[src/rtl/pk_hasti.sv]
// pk_hasti: shared HASTI (AHB-Lite) bus encodings used by the vscale bus
// fabric -- transfer types on htrans and the single-bit hresp codes.
package pk_hasti;

  localparam logic [1:0] IDLE   = 2'b00;
  localparam logic [1:0] BUSY   = 2'b01;
  localparam logic [1:0] NONSEQ = 2'b10;
  localparam logic [1:0] SEQ    = 2'b11;

  localparam logic OKAY  = 1'b0;
  localparam logic ERROR = 1'b1;

endpackage

[src/rtl/pk_hasti_map.sv]
// pk_hasti_map: system address map for the HASTI interconnect.
//   slot 0 : ROM  0x0000_0000 .. 0x0000_0FFF
//   slot 1 : RAM  0x1000_0000 .. 0x1000_FFFF
//   slot 2 : I/O  0x2000_0000 .. 0x2000_0FFF
// Also holds the default-slave state type.
package pk_hasti_map;

  localparam int N_SLAVES = 3;

  // Packed [slot][32]; slot 0 is the rightmost element.
  localparam logic [N_SLAVES-1:0][31:0] SLAVE_BASE = {
    32'h2000_0000,
    32'h1000_0000,
    32'h0000_0000
  };

  localparam logic [N_SLAVES-1:0][31:0] SLAVE_MASK = {
    32'hFFFF_F000,
    32'hFFFF_0000,
    32'hFFFF_F000
  };

  typedef enum logic [1:0] {
    D_IDLE = 2'd0,
    D_ERR1 = 2'd1,
    D_ERR2 = 2'd2
  } dflt_state_e;

endpackage

[src/rtl/hasti_default_slave.sv]
// hasti_default_slave: responder for addresses that hit no mapped slave.
// Active transfers get the AHB two-cycle ERROR response; IDLE/BUSY get a
// zero-wait OKAY. Read data is always zero.
//
//   state  | meaning
//   -------+-------------------------------------------------------
//   D_IDLE | no error in progress; ready=1, OKAY
//   D_ERR1 | first error cycle; ready=0, ERROR (master may cancel)
//   D_ERR2 | second error cycle; ready=1, ERROR
//
// Ports:
//   hclk, hreset      bus clock, synchronous active-high reset
//   hsel              address phase targets the default slave
//   htrans            master transfer type
//   hready            bus-wide ready (address phase is valid when 1)
//   hreadyout, hresp  response to the data-phase mux
//   hrdata            read data (constant zero)
module hasti_default_slave
  import pk_hasti::*;
  import pk_hasti_map::*;
(
  input  logic        hclk,
  input  logic        hreset,
  input  logic        hsel,
  input  logic [1:0]  htrans,
  input  logic        hready,
  output logic        hreadyout,
  output logic        hresp,
  output logic [31:0] hrdata
);

  dflt_state_e state_q, state_d;
  logic        err_req;

  // A new error is started only by an accepted active transfer.
  assign err_req = hsel && hready && ((htrans == NONSEQ) || (htrans == SEQ));

  always_ff @(posedge hclk) begin
    if (hreset) state_q <= D_IDLE;
    else        state_q <= state_d;
  end

  always_comb begin
    state_d   = state_q;
    hreadyout = 1'b1;
    hresp     = OKAY;
    unique case (state_q)
      D_IDLE: begin
        if (err_req) state_d = D_ERR1;
      end
      D_ERR1: begin
        hreadyout = 1'b0;
        hresp     = ERROR;
        state_d   = D_ERR2;
      end
      D_ERR2: begin
        hresp   = ERROR;
        state_d = err_req ? D_ERR1 : D_IDLE;
      end
      default: state_d = D_IDLE;
    endcase
  end

  assign hrdata = 32'h0;

endmodule

[src/rtl/hasti_interconnect.sv]
// hasti_interconnect: single-master, N-slave HASTI interconnect.
// Decodes the address phase into a one-hot s_hsel, registers the chosen
// slave index into the data phase (dsel) and muxes the slave responses
// back to the master. Unmapped addresses go to hasti_default_slave.
//
// Ports:
//   hclk, hreset   bus clock, synchronous active-high reset
//   m_haddr        master address
//   m_htrans       master transfer type
//   m_hrdata       muxed read data
//   m_hready       muxed ready, also the bus-wide hready for all slaves
//   m_hresp        muxed response
//   s_hsel         one-hot address-phase slave select
//   s_hrdata       per-slave read data
//   s_hreadyout    per-slave ready
//   s_hresp        per-slave response
module hasti_interconnect
  import pk_hasti::*;
#(
  parameter int                          N_SLAVES = pk_hasti_map::N_SLAVES,
  parameter logic [N_SLAVES-1:0][31:0]   BASE     = pk_hasti_map::SLAVE_BASE,
  parameter logic [N_SLAVES-1:0][31:0]   MASK     = pk_hasti_map::SLAVE_MASK
) (
  input  logic                         hclk,
  input  logic                         hreset,
  input  logic [31:0]                  m_haddr,
  input  logic [1:0]                   m_htrans,
  output logic [31:0]                  m_hrdata,
  output logic                         m_hready,
  output logic                         m_hresp,
  output logic [N_SLAVES-1:0]          s_hsel,
  input  logic [N_SLAVES-1:0][31:0]    s_hrdata,
  input  logic [N_SLAVES-1:0]          s_hreadyout,
  input  logic [N_SLAVES-1:0]          s_hresp
);

  localparam int             DW       = $clog2(N_SLAVES + 1);
  localparam logic [DW-1:0]  DSEL_DEF = DW'(N_SLAVES);

  logic [DW-1:0] dec_idx;
  logic [DW-1:0] dsel_q, dsel_d;
  logic          unmapped;

  logic          def_hreadyout;
  logic          def_hresp;
  logic [31:0]   def_hrdata;

  // Scan from the top down so the lowest matching index ends up winning.
  always_comb begin
    dec_idx = DSEL_DEF;
    for (int i = N_SLAVES - 1; i >= 0; i--) begin
      if ((m_haddr & MASK[i]) == BASE[i]) dec_idx = DW'(i);
    end
  end

  assign unmapped = (dec_idx == DSEL_DEF);

  always_comb begin
    s_hsel = '0;
    for (int i = 0; i < N_SLAVES; i++) begin
      s_hsel[i] = (dec_idx == DW'(i));
    end
  end

  // Data-phase owner advances only when the current data phase completes.
  assign dsel_d = m_hready ? dec_idx : dsel_q;

  always_ff @(posedge hclk) begin
    if (hreset) dsel_q <= DSEL_DEF;
    else        dsel_q <= dsel_d;
  end

  always_comb begin
    m_hrdata = def_hrdata;
    m_hready = def_hreadyout;
    m_hresp  = def_hresp;
    for (int i = 0; i < N_SLAVES; i++) begin
      if (dsel_q == DW'(i)) begin
        m_hrdata = s_hrdata[i];
        m_hready = s_hreadyout[i];
        m_hresp  = s_hresp[i];
      end
    end
  end

  hasti_default_slave u_default_slave (
    .hclk      (hclk),
    .hreset    (hreset),
    .hsel      (unmapped),
    .htrans    (m_htrans),
    .hready    (m_hready),
    .hreadyout (def_hreadyout),
    .hresp     (def_hresp),
    .hrdata    (def_hrdata)
  );

endmodule
[config.mk]
export PLATFORM = ihp-sg13g2
export DESIGN_NAME = hasti_interconnect
export DESIGN_NICKNAME = d
export VERILOG_FILES = /design/src/rtl/pk_hasti.sv /design/src/rtl/pk_hasti_map.sv /design/src/rtl/hasti_default_slave.sv /design/src/rtl/hasti_interconnect.sv
export SDC_FILE = /design/constraint.sdc
export NUM_CORES = 1
export LEC_CHECK = 0
export BUFFER_PORTS_ARGS = -buffer_cell sg13g2_buf_2
export CORE_MARGIN = 25
export CORE_UTILIZATION = 30
export CTS_CLUSTER_SIZE = 6
export DETAILED_ROUTE_END_ITERATION = 8
export PLACE_DENSITY_LB_ADDON = 0.1
export SLEW_MARGIN = 20
export SYNTH_ARGS = -nofsm -noshare
export SYNTH_HDL_FRONTEND = slang
export SYNTH_SLANG_ARGS = --single-unit
export TNS_END_PERCENT = 100
[constraint.sdc]
create_clock -name hclk -period 1 [get_ports hclk]
set_input_delay 0.25 -clock hclk [delete_from_list [all_inputs] [get_ports hclk]]
set_output_delay 0.25 -clock hclk [all_outputs]
set_load 0.03 [all_outputs]
[ihp-sg13g2_excerpts/config.mk]
# Some lines of ihp-sg13g2/config.mk
# The design's config.mk overrides what is set with ?=.
export DONT_USE_CELLS += \
sg13g2_lgcp_1 \
sg13g2_sighold \
sg13g2_slgcp_1 \
sg13g2_dfrbp_2
export CORE_MARGIN ?= 17.5
export PLACE_DENSITY ?= 0.65
export MIN_ROUTING_LAYER    ?= Metal2
export MAX_ROUTING_LAYER    ?= Metal5
[ihp-sg13g2_excerpts/tech.lef]
# Some lines of ihp-sg13g2/lef/sg13g2_tech.lef
LAYER Metal1
  TYPE ROUTING ;
  DIRECTION HORIZONTAL ;
  PITCH 0.42 ;
  WIDTH 0.16 ;
END Metal1
LAYER Metal2
  TYPE ROUTING ;
  DIRECTION VERTICAL ;
  PITCH 0.48 ;
  WIDTH 0.20 ;
END Metal2
LAYER Metal3
  TYPE ROUTING ;
  DIRECTION HORIZONTAL ;
  PITCH 0.42 ;
  WIDTH 0.20 ;
END Metal3
LAYER Metal4
  TYPE ROUTING ;
  DIRECTION VERTICAL ;
  PITCH 0.48 ;
  WIDTH 0.20 ;
END Metal4
LAYER Metal5
  TYPE ROUTING ;
  DIRECTION HORIZONTAL ;
  PITCH 0.42 ;
  WIDTH 0.20 ;
END Metal5
# Some lines of ihp-sg13g2/lef/sg13g2_stdcell.lef
SITE CoreSite
  CLASS CORE ;
  SIZE 0.48 BY 3.78 ;
END CoreSite
[ihp-sg13g2_excerpts/setRC.tcl]
# Some lines of ihp-sg13g2/setRC.tcl
# Resistance in kohm and capacitance in pF, per um of wire. Final timing uses extracted values instead.
set_layer_rc -layer Metal2 -resistance 2.53519E-03 -capacitance 1.69121E-04
set_layer_rc -layer Metal3 -resistance 1.54329E-03 -capacitance 1.82832E-04
set_layer_rc -layer Metal4 -resistance 6.31424E-04 -capacitance 1.66454E-04
set_layer_rc -layer Metal5 -resistance 6.84051E-04 -capacitance 8.57431E-05
set_wire_rc -signal -resistance 2.07259E-03 -capacitance 1.73072E-04
set_wire_rc -clock -resistance 2.48603E-03 -capacitance 1.44812E-04
[ihp-sg13g2_excerpts/cells.lib]
/* Parts of the Liberty data used for synthesis and timing (excerpt, values as in the source).
   Cells: for some kinds of gate, the type with the most instances after synthesis of run 1. It also
   covers part of the worst setup path after layout of run 1. Delay tables are given for some arcs
   of that path, cut to the rows and columns near its slews and loads. The other tables are samples,
   cut to their first index points. Everything else is left out. */
/* ihp-sg13g2/lib/sg13g2_stdcell_typ_1p20V_25C.lib */
library (sg13g2_stdcell_typ_1p20V_25C) {
  delay_model : table_lookup;
  capacitive_load_unit (1,pf);
  leakage_power_unit : "1pW";
  time_unit : "1ns";
  voltage_unit : "1V";
  nom_temperature : 25;
  nom_voltage : 1.2;
  operating_conditions (sg13g2_stdcell_typ_1p20V_25C) {
    process : 1;
    temperature : 25;
    voltage : 1.2;
  }
  power_lut_template (POWER_7x7ds1) {
    variable_1 : input_transition_time;
    variable_2 : total_output_net_capacitance;
  }
  lu_table_template (TIMING_DELAY_7x7ds1) {
    variable_1 : input_net_transition;
    variable_2 : total_output_net_capacitance;
  }
  cell (sg13g2_a21oi_1) {
    area : 9.072;
    cell_leakage_power : 114.477;
    pin (Y) {
      direction : "output";
      function : "!((A1*A2)+B1)";
    }
    pin (A1) {
      direction : "input";
      capacitance : 0.00301392;
    }
    pin (A2) {
      direction : "input";
      capacitance : 0.00304949;
    }
    pin (B1) {
      direction : "input";
      capacitance : 0.00287829;
    }
  }
  cell (sg13g2_and2_2) {
    area : 10.8864;
    pin (X) {
      direction : "output";
      function : "(A*B)";
      timing () {
        related_pin : "A";
        timing_sense : positive_unate;
        timing_type : combinational;
        cell_rise (TIMING_DELAY_7x7ds1) {
          index_1 ("0.0186, 0.0966");
          index_2 ("0.001, 0.0468");
          values ( \
            "0.0820807, 0.159907", \
            "0.118442, 0.19711" \
          );
        }
      }
    }
    pin (A) {
      direction : "input";
      capacitance : 0.00253864;
    }
    pin (B) {
      direction : "input";
      capacitance : 0.00255322;
    }
  }
  cell (sg13g2_buf_1) {
    area : 7.2576;
    pin (X) {
      direction : "output";
      function : "A";
      timing () {
        related_pin : "A";
        timing_sense : positive_unate;
        timing_type : combinational;
        cell_fall (TIMING_DELAY_7x7ds1) {
          index_1 ("0.174, 0.3294, 0.6408");
          index_2 ("0.001, 0.0234");
          values ( \
            "0.105421, 0.163464", \
            "0.132725, 0.194589", \
            "0.16867, 0.237272" \
          );
        }
      }
    }
    pin (A) {
      direction : "input";
      capacitance : 0.00226339;
    }
  }
  cell (sg13g2_buf_8) {
    area : 23.5872;
    pin (X) {
      direction : "output";
      function : "A";
      timing () {
        related_pin : "A";
        timing_sense : positive_unate;
        timing_type : combinational;
        cell_rise (TIMING_DELAY_7x7ds1) {
          index_1 ("0.0186, 0.0966");
          index_2 ("0.001, 0.1872");
          values ( \
            "0.0558704, 0.128711", \
            "0.0936785, 0.167695" \
          );
        }
      }
    }
    pin (A) {
      direction : "input";
      capacitance : 0.00856578;
    }
  }
  cell (sg13g2_nand4_1) {
    area : 10.8864;
    pin (Y) {
      direction : "output";
      function : "!(A*B*C*D)";
      timing () {
        related_pin : "A";
        timing_sense : negative_unate;
        timing_type : combinational;
        cell_fall (TIMING_DELAY_7x7ds1) {
          index_1 ("0.0966, 0.174");
          index_2 ("0.001, 0.0234");
          values ( \
            "0.0832838, 0.269501", \
            "0.101703, 0.302745" \
          );
        }
      }
    }
    pin (A) {
      direction : "input";
      capacitance : 0.00287103;
    }
    pin (B) {
      direction : "input";
      capacitance : 0.00301034;
    }
    pin (C) {
      direction : "input";
      capacitance : 0.00302907;
    }
    pin (D) {
      direction : "input";
      capacitance : 0.00299934;
    }
  }
  cell (sg13g2_nor2_2) {
    area : 10.8864;
    pin (Y) {
      direction : "output";
      function : "!(A+B)";
      timing () {
        related_pin : "B";
        timing_sense : negative_unate;
        timing_type : combinational;
        cell_rise (TIMING_DELAY_7x7ds1) {
          index_1 ("0.0186, 0.0966");
          index_2 ("0.001, 0.0234");
          values ( \
            "0.0310609, 0.0993172", \
            "0.0515849, 0.133242" \
          );
        }
      }
    }
    pin (A) {
      direction : "input";
      capacitance : 0.00580332;
    }
    pin (B) {
      direction : "input";
      capacitance : 0.00560432;
    }
  }
  cell (sg13g2_nor2b_1) {
    area : 9.072;
    cell_leakage_power : 130.258;
    pin (Y) {
      direction : "output";
      function : "!(A+!B_N)";
    }
    pin (A) {
      direction : "input";
      capacitance : 0.00292348;
    }
    pin (B_N) {
      direction : "input";
      capacitance : 0.00226593;
    }
  }
  cell (sg13g2_o21ai_1) {
    area : 9.072;
    cell_leakage_power : 126.64;
    pin (Y) {
      direction : "output";
      function : "!((A1+A2)*B1)";
      internal_power () {
        related_pin : "B1";
        rise_power (POWER_7x7ds1) {
          index_1 ("0.0186, 0.0966");
          index_2 ("0.001, 0.0234, 0.039");
          values ( \
            "0.00172614, 0.00224959, 0.00224182", \
            "0.00156982, 0.00200902, 0.00204874" \
          );
        }
      }
    }
    pin (A1) {
      direction : "input";
      capacitance : 0.00337155;
    }
    pin (A2) {
      direction : "input";
      capacitance : 0.0033406;
    }
    pin (B1) {
      direction : "input";
      capacitance : 0.00320963;
    }
  }
}
Word-level counts from Yosys, hierarchy flattened
Index checks and enable logic that the tools add are counted.

Reduce and logical (&&, ||, !) cells: 8. Multiplexer cells: 17. Equality and inequality tests: 12.

Operator list (count): 2-to-1 mux 32 bit (3); zero test 32 bit (1); equality test 20 x 18 -> 1 bit (second input constant) (1); equality test 16 x 13 -> 1 bit (second input constant) (1); equality test 2 bit (second input constant) (6); 2-to-1 mux 1 bit (10); equality test 2 x 1 -> 1 bit (second input constant) (3); zero test 2 bit (3); 2-to-1 mux 2 bit (3); one-hot mux 2 bit (3 select lines) (1); logical AND 1 bit (2); != test 2 x 1 -> 1 bit (second input constant) (1); OR reduction 2 bit (1); logical OR 1 bit (1).

Logic and storage cells: 39. Bits of input ports: 138. Output and inout port bits: 37. Bits in registers: 4.

Longest topological paths before layout
Gate-level depths: netlist of run 1.

Word-level depth: 9. Gate-level depth with buffers: 5. Mapped depth without buffers: 4.

Modules after synthesis
From an unflattened synthesis of run 1, not the netlist that was laid out.

Cells, all modules: 110. Area, all modules: 2171.8 µm².

By module, submodules not included: hasti_interconnect (instances 1, cells each 68, area an instance 1750.9 µm², seq. area each 98.0 µm²); hasti_default_slave (instances 1, cells each 42, area an instance 420.9 µm², seq. area each 98.0 µm²).

Worst setup path before layout of run 1
Ideal clock, no wire load.

Path kind: input to output. From: input m_haddr[18]. To: output s_hsel[2]. Setup slack: -0.162 ns. Stages: 4. Arrival time: 0.912 ns. Buffers on the path: 0. Data required time: 0.750 ns. Cells stage by stage: nor4_2 -> nand4_1 -> nor2_1 -> and2_1.

Longest elaborated chain between the ends: 5. Elaborated cells between the ends (all ways): 7. Classes of those cells: eq/ne: 3; mux: 3; reduce/logical: 1.

Ends and longest elaborated chain: start, declared (line hasti_interconnect.sv:26) `input logic [31:0] m_haddr,`; equality test 20 x 18 -> 1 bit (line hasti_interconnect.sv:52) `if ((m_haddr & MASK[i]) == BASE[i]) dec_idx = DW'(i);`; 2-to-1 mux 1 bit (line hasti_interconnect.sv:52); 2-to-1 mux 2 bit (line hasti_interconnect.sv:52); 2-to-1 mux 2 bit * (line hasti_interconnect.sv:52); equality test 2 bit * (line hasti_interconnect.sv:61) `s_hsel[i] = (dec_idx == DW'(i));`; end, declared (line hasti_interconnect.sv:31) `output logic [N_SLAVES-1:0] s_hsel,`.

Mark *: on every way between the ends. The rest lies on a longest branch, timed or not.

Worst setup path after layout of run 1
From: input m_haddr[17]. To: output s_hsel[2].

Same word-level chain as after synthesis.

Cells and area after synthesis of run 1, for the excerpt's cell types
Cells by type: o21ai_1 (count 36, total area 326.6 µm²); a21oi_1 (count 35, total area 317.5 µm²); nor2b_1 (count 33, total area 299.4 µm²); buf_1 (count 6, total area 43.5 µm²); nand4_1 (count 1, total area 10.9 µm²); types not in the excerpt (17) (count 68, total area 832.8 µm²); all cells (count 179, total area 1830.7 µm²).

Cell delays on the worst setup path of the routed design of run 1
Extracted parasitics: loads include the wires, and delays are computed at the effective capacitance, not at the whole load.

Path kind: input to output. Arrival at the input port: 0.2500 ns.

Arc by arc: buf_2 (pins A->X, edges fall->fall, input wire delay 0.0001 ns, slew at the input 0.0002 ns, fanout 1, load capacitance 0.0086 pF, arc delay 0.0626 ns, arrival at the output 0.3126 ns); nor4_2 (pins A->Y, edges fall->rise, input wire delay 0.0001 ns, slew at the input 0.0253 ns, fanout 2, load capacitance 0.0114 pF, arc delay 0.1755 ns, arrival at the output 0.4882 ns); nand4_1 (pins A->Y, edges rise->fall, input wire delay 0.0001 ns, slew at the input 0.1513 ns, fanout 2, load capacitance 0.0133 pF, arc delay 0.2044 ns, arrival at the output 0.6928 ns); buf_1 (pins A->X, edges fall->fall, input wire delay 0.0001 ns, slew at the input 0.1873 ns, fanout 1, load capacitance 0.0085 pF, arc delay 0.1272 ns, arrival at the output 0.8201 ns); nor2_2 (pins B->Y, edges fall->rise, input wire delay 0.0002 ns, slew at the input 0.0399 ns, fanout 2, load capacitance 0.0099 pF, arc delay 0.0651 ns, arrival at the output 0.8853 ns); and2_2 (pins A->X, edges rise->rise, input wire delay 0.0002 ns, slew at the input 0.0624 ns, fanout 1, load capacitance 0.0098 pF, arc delay 0.1175 ns, arrival at the output 1.0030 ns); buf_8 (pins A->X, edges rise->rise, input wire delay 0.0001 ns, slew at the input 0.0388 ns, fanout 1, load capacitance 0.0364 pF, arc delay 0.0793 ns, arrival at the output 1.0824 ns).

Arrival time: 1.0832 ns. Data required time: 0.7500 ns. Setup slack: -0.3332 ns.

==> results of run 1 <==
## power breakdown
| part | internal, W | switching, W |
|---|---|---|
| sequential | 0.000228 | 0.0000115 |
| clock | 0.000120 | 0.0000492 |
| combinational | 0.000647 | 0.000509 |
| total | 0.000996 | 0.000570 |
## layer usage
| metal | track usage | share of wire | routed length (um) |
|---|---|---|---|
| Metal3 | 0.117 | 0.40 | 4250 |
| Metal4 | 0.00174 | 0.025 | 267 |
| Metal5 | 0 | 0 | 0 |
| Metal2 | 0.220 | 0.58 | 6190 |
## stage by stage
| step | cell area [um^2] | hold WS (ns) | cells | TNS, ns | worst slack (ns) |
|---|---|---|---|---|---|
| global placement | 3720 | 0.347 | 366 | -0.673 | -0.223 |
| floorplan | 2040 | 0.306 | 182 | -0.445 | -0.135 |
| global route | 4600 | 0.245 | 384 | -8.62 | -0.425 |
| finish | 4600 | 0.242 | 384 | -6.34 | -0.333 |
| detailed placement | 3730 | 0.350 | 367 | -1.33 | -0.221 |
| CTS | 4400 | 0.237 | 384 | -5.81 | -0.204 |
## synth_stat cells
cell      instances
nor4_2            3
nor4_1            2
nand4_1           1
dfrbpq_1          4
buf_1             6
xor2_1            1
nand2_1          32
a21oi_1          35
buf_2             9
nor3_1            1
nand2b_1          4
and2_1            1
o21ai_1          36
nor2b_1          33
and4_1            1
nor2_1            3
inv_1             1
mux4_1            2
nor2b_2           1
nor3_2            1
tiehi             1
nand3b_1          1
## layout make-up
type / count / share of cell area
Inverter: 1 / 0.00118
Multi-Input combinational cell: 158 / 0.368
Timing Repair Buffer: 213 / 0.569
Clock buffer: 4 / 0.0110
Tie cell: 4 / 0.00631
Sequential cell: 4 / 0.0438
## cell families (layout without fill, tap and decap cells)
kind of cell    Yosys count  count (layout)  synth area share
xor+xnor                  1               1           0.00793
compound gates           71              71             0.352
mux                       2               2            0.0416
simple gates             84              84             0.416
buf+inv                  16             218            0.0714
flops                     4               4             0.107
other cells               1               4           0.00396
## worst max-delay path, stage by stage
cell and delay [ns]:
buf_2 0.06, nor4_2 0.18, nand4_1 0.20, buf_1 0.13, nor2_2 0.07, and2_2 0.12
buf_8 0.08
## how the worst min path moves through the flow
stage | start | end | slack (ns) | cells past startpoint
4_1_cts | hreset | u_default_slave.state_q[1] | 0.24 | 2
2_1_floorplan | hreset | u_default_slave.state_q[1] | 0.31 | 1
3_3_place_gp | u_default_slave.state_q[0] | u_default_slave.state_q[1] | 0.35 | 2
5_1_grt | hreset | u_default_slave.state_q[0] | 0.24 | 2
3_5_place_dp | u_default_slave.state_q[0] | u_default_slave.state_q[1] | 0.35 | 2
6_report | hreset | u_default_slave.state_q[1] | 0.24 | 2
## what timing repair did
item                                    in CTS  in global routing
setup buffers                               17                  8
endpoints found under the setup margin      37                 40
pin swaps                                   30                 23
resized for setup                           59                 38
## registers in the layout, indices dropped and copies added (netlist names)
register	flops
u_default_slave.state_q	2
dsel_q	2
==> impl_metrics.json, run 1 <==
{
  "grt_max_degree": 9,
  "r2r-end": "u_default_slave.state_q[0]",
  "clk_pin_slew_ns": 0.03,
  "htreeDepth": 1,
  "synth.avg_cell_area_um2": 10.2,
  "multi_input_area_mm2": 0.00169,
  "final_cell_mix": "buf_2 (161), o21ai_1 (36), nand2_2 (26), a21oi_1 (25), nor2b_1 (21)",
  "antenna_found_initial": 0,
  "synth.area.top_cells": "o21ai_1 (18%), a21oi_1 (17%), nor2b_1 (16%), nand2_1 (13%), dfrbpq_1 (11%)",
  "hold_violations": 0,
  "place.gp.congestion": 0.606,
  "grt_pass1_vias": 1901,
  "synth_warnings": 1,
  "worstHoldPathType": "in2reg",
  "detail_route.vias_per_cell": 4.98,
  "yosys.cell_types.count": 22,
  "ant_nets": 0,
  "cp-end-kind": "output port",
  "clockRootBuffer": "buf_4",
  "fmax_ghz": 0.750,
  "fin_util": 0.788,
  "status": "finished, violations left",
  "design.die.area_mm2": 0.0164,
  "powerDensity_mw_per_mm2": 340,
  "first_iter_violations": 102,
  "crit_path_start_kind": "primary input",
  "synth-seq-cells": 4,
  "finalSetupViolCount": 40,
  "dr.pass1.iters": 4,
  "crit_arrival_ns": 1.08,
  "fin_nets": 523,
  "diodes": 0,
  "cts_made_buffers": 3,
  "clk_latency_ns": 0.16,
  "start_util": 0.313,
  "synth_area_mm2": 0.00183,
  "layout_commonest_cell": "buf_2",
  "worstPathRequired_ns": 0.75,
  "ctsHoldBuffers": 0,
  "drc": 0,
  "synth.largest_area_cell": "o21ai_1",
  "min_period_ns": 1.33,
  "n_tap_cell": 0,
  "fp.dieW_um": 128,
  "core_mm2": 0.00584,
  "max_slew_margin": 0.925,
  "min_period_over_period": 1.33,
  "crit_path_start": "m_haddr[17]",
  "fp.dieH_um": 128,
  "cts_tree": "built",
  "hpwl_um": 8700,
  "rrSetupSlack_ns": -0.01,
  "fanout_violations": 0,
  "syn_to_final_growth_pct": 151,
  "portBuffers": 161,
  "r2r_cells": 7,
  "criticalPathCategory": "in2out",
  "worst_slack_ns": -0.333,
  "seqCellArea_um2": 201,
  "grt_remaining_overflow": 0,
  "worst_pin_slew_ns": 0.187,
  "route.vias.total": 1911,
  "clockBufferDepth": 2,
  "grtUsageTotal": 0.0817,
  "violations": "negative setup slack",
  "power_w": 0.00157,
  "yosysSeqAreaShare": 0.107,
  "nFillCells": 270,
  "boundaryPins": 175,
  "p_leak_nw": 130,
  "rows": 20,
  "critical_path.max_fanout": 2,
  "vdd_drop_max_mv": 4.36,
  "drive_above_1_share": 0.664,
  "cap_viol_max_count": 0,
  "drt_wl_total_um": 10700,
  "netlist_instances": 179,
  "synth_top_area_frac": 0.178,
  "wl_per_cell_um": 27.9,
  "cts_sinks": 4,
  "r2r-start": "dsel_q[0]",
  "report.final.slew_viol_count": 0,
  "skew_ns": 0.00371,
  "grt_pass1_wl_um": 14200,
  "rsz0062_at_grt": "true",
  "endpoint": "s_hsel[2]"
}
Note: power is estimated with default switching activity, not from simulation.
==> inputs of run 2 (changes only) <==
--- a/config.mk
+++ b/config.mk
@@ -11,6 +11,7 @@
 export CTS_CLUSTER_SIZE = 6
 export DETAILED_ROUTE_END_ITERATION = 8
 export PLACE_DENSITY_LB_ADDON = 0.1
+export SKIP_CTS_REPAIR_TIMING = 1
 export SLEW_MARGIN = 20
 export SYNTH_ARGS = -nofsm -noshare
 export SYNTH_HDL_FRONTEND = slang
==> run 2 against run 1 <==
Final area down 4.6%; critical endpoint is now s_hsel[0]; critical path depth down 1; combinational power down 8%; the flow still finishes with violations (negative setup slack); clock skew about the same; core utilization down 3.6 points; total power down 5.8%; sequential share of layout area up 0.21 points.
==> impl_metrics.json, run 2 (same netlist as run 1, synthesis figures left out) <==
{
  "start_util": 0.313,
  "powerDensity_mw_per_mm2": 336,
  "clk_latency_ns": 0.16,
  "r2r_cells": 6,
  "syn_to_final_growth_pct": 140,
  "cts_sinks": 4,
  "cp-end-kind": "output port",
  "portBuffers": 161,
  "drt_wl_total_um": 10300,
  "final_cell_mix": "buf_2 (167), o21ai_1 (36), a21oi_1 (28), nor2b_1 (26), nand2_2 (24)",
  "boundaryPins": 175,
  "n_tap_cell": 0,
  "critical_path.max_fanout": 2,
  "worstHoldPathType": "in2reg",
  "cts_tree": "built",
  "rrSetupSlack_ns": 0,
  "finalNonFillerCells": 386,
  "power_switching_w": 0.000546,
  "grt_max_degree": 9,
  "combinationalPowerShare": 0.725,
  "fin_util": 0.752,
  "dr.pass1.iters": 4,
  "worst_slack_ns": -0.265,
  "hold_violations": 0,
  "grt_pass1_wl_um": 13000,
  "intPower_w": 0.000929,
  "power_frac_seq": 0.160,
  "drive_above_1_share": 0.640,
  "place.gp.congestion": 0.606,
  "worst_pin_slew_ns": 0.149,
  "fmax_ghz": 0.791,
  "worstPathRequired_ns": 0.75,
  "rsz0062_at_grt": "true",
  "skew_ns": 0.00363,
  "power_w": 0.00148,
  "min_period_ns": 1.26,
  "clkPwrFrac": 0.115,
  "grtUsageTotal": 0.0744,
  "crit_arrival_ns": 1.01,
  "fp.dieH_um": 128,
  "layout_commonest_cell": "buf_2",
  "placedCellCount": 367,
  "clockBufferDepth": 2,
  "report.final.slew_viol_count": 0,
  "antenna_found_initial": 0,
  "ant_nets": 0,
  "fanout_violations": 0,
  "design.die.area_mm2": 0.0164,
  "fin_nets": 525,
  "cap_viol_max_count": 0,
  "setup_tns_ns": -6.21,
  "reg_top3": "dsel_q: 2 flops, u_default_slave.state_q: 2 flops",
  "min_period_over_period": 1.26,
  "clk_pin_slew_ns": 0.03,
  "violations": "negative setup slack",
  "vdd_drop_max_mv": 5.50,
  "detail_route.vias_per_cell": 4.74,
  "crit_path_start_kind": "primary input",
  "max_slew_margin": 0.941,
  "hpwl_um": 8700,
  "fp.dieW_um": 128,
  "rows": 20,
  "min_path_cells": 2,
  "finalSetupViolCount": 39,
  "route.vias.total": 1828,
  "first_iter_violations": 109,
  "grt_pass1_vias": 1771,
  "diodes": 0,
  "core_mm2": 0.00584,
  "criticalPathCategory": "in2out",
  "p_sw_frac": 0.370,
  "htreeDepth": 1,
  "wl_per_cell_um": 26.6,
  "cts_made_buffers": 3,
  "p_leak_nw": 133,
  "grt_remaining_overflow": 0,
  "drc": 0,
  "clockRootBuffer": "buf_4",
  "status": "finished, violations left"
}
==> run 2: cell count changes in the layout (fill, tap and decap cells not counted), moves of 2 or more <==
| cell | delta |
|---|---|
| buf_2 | +6 |
| buf_16 | -5 |
| nor2b_1 | +5 |
| nor2b_2 | -5 |
| a21oi_1 | +3 |
| a21oi_2 | -3 |
| buf_4 | +2 |
| nand2_1 | +2 |
| nand2_2 | -2 |
==> run 2: per-layer routing <==
layer	global-route usage	part of all wire	vias to the layer above	wire, um
Metal5	0	0	-	0
Metal4	0.000290	0.031	0	317
Metal3	0.113	0.39	33	4050
Metal2	0.194	0.57	765	5890
Metal1	-	-	1030	-
==> run 2: per-stage QoR <==
step                      hold WS (ns)  setup WS (ns)  cell area, um^2
after floorplan                  0.306         -0.135             2040
after global placement           0.347         -0.223             3720
after detailed placement         0.350         -0.221             3730
after CTS                        0.238         -0.306             3780
after global routing             0.244         -0.327             4390
final                            0.237         -0.265             4390
==> run 2: worst max-delay path, cell delays in order <==
cell     delay (ns)
buf_2          0.06
nor4_2         0.17
nand4_1        0.17
buf_2          0.12
nor3_2         0.12
buf_8          0.12
==> run 2: power by group through the flow <==
stage | Clock, W | Sequential [W] | Combinational [W]
after detailed placement | 0 | 0.000236 | 0.000874
after global routing | 0.000184 | 0.000238 | 0.00114
after global placement | 0 | 0.000236 | 0.000864
after floorplan | 0 | 0.000234 | 0.000494
final | 0.000169 | 0.000237 | 0.00107
after CTS | 0.000172 | 0.000234 | 0.000876
==> run 2: worst paths after layout <==
check / from / to
worst max register to register: dsel_q[1] / u_default_slave.state_q[0]
worst min register to register: u_default_slave.state_q[0] / u_default_slave.state_q[0]
worst min-delay path: hreset / u_default_slave.state_q[1]
worst max-delay path: m_haddr[27] / s_hsel[0]
==> run 2: area by class of cell <==
type / instances / area (um^2)
repair buffers: 215 / 2450
multi-input cells: 158 / 1650
fillers: 307 / 1450
flip-flops and latches: 4 / 201
clock buffers: 4 / 50.8
tie cells: 4 / 29.0
inverters: 1 / 7.26
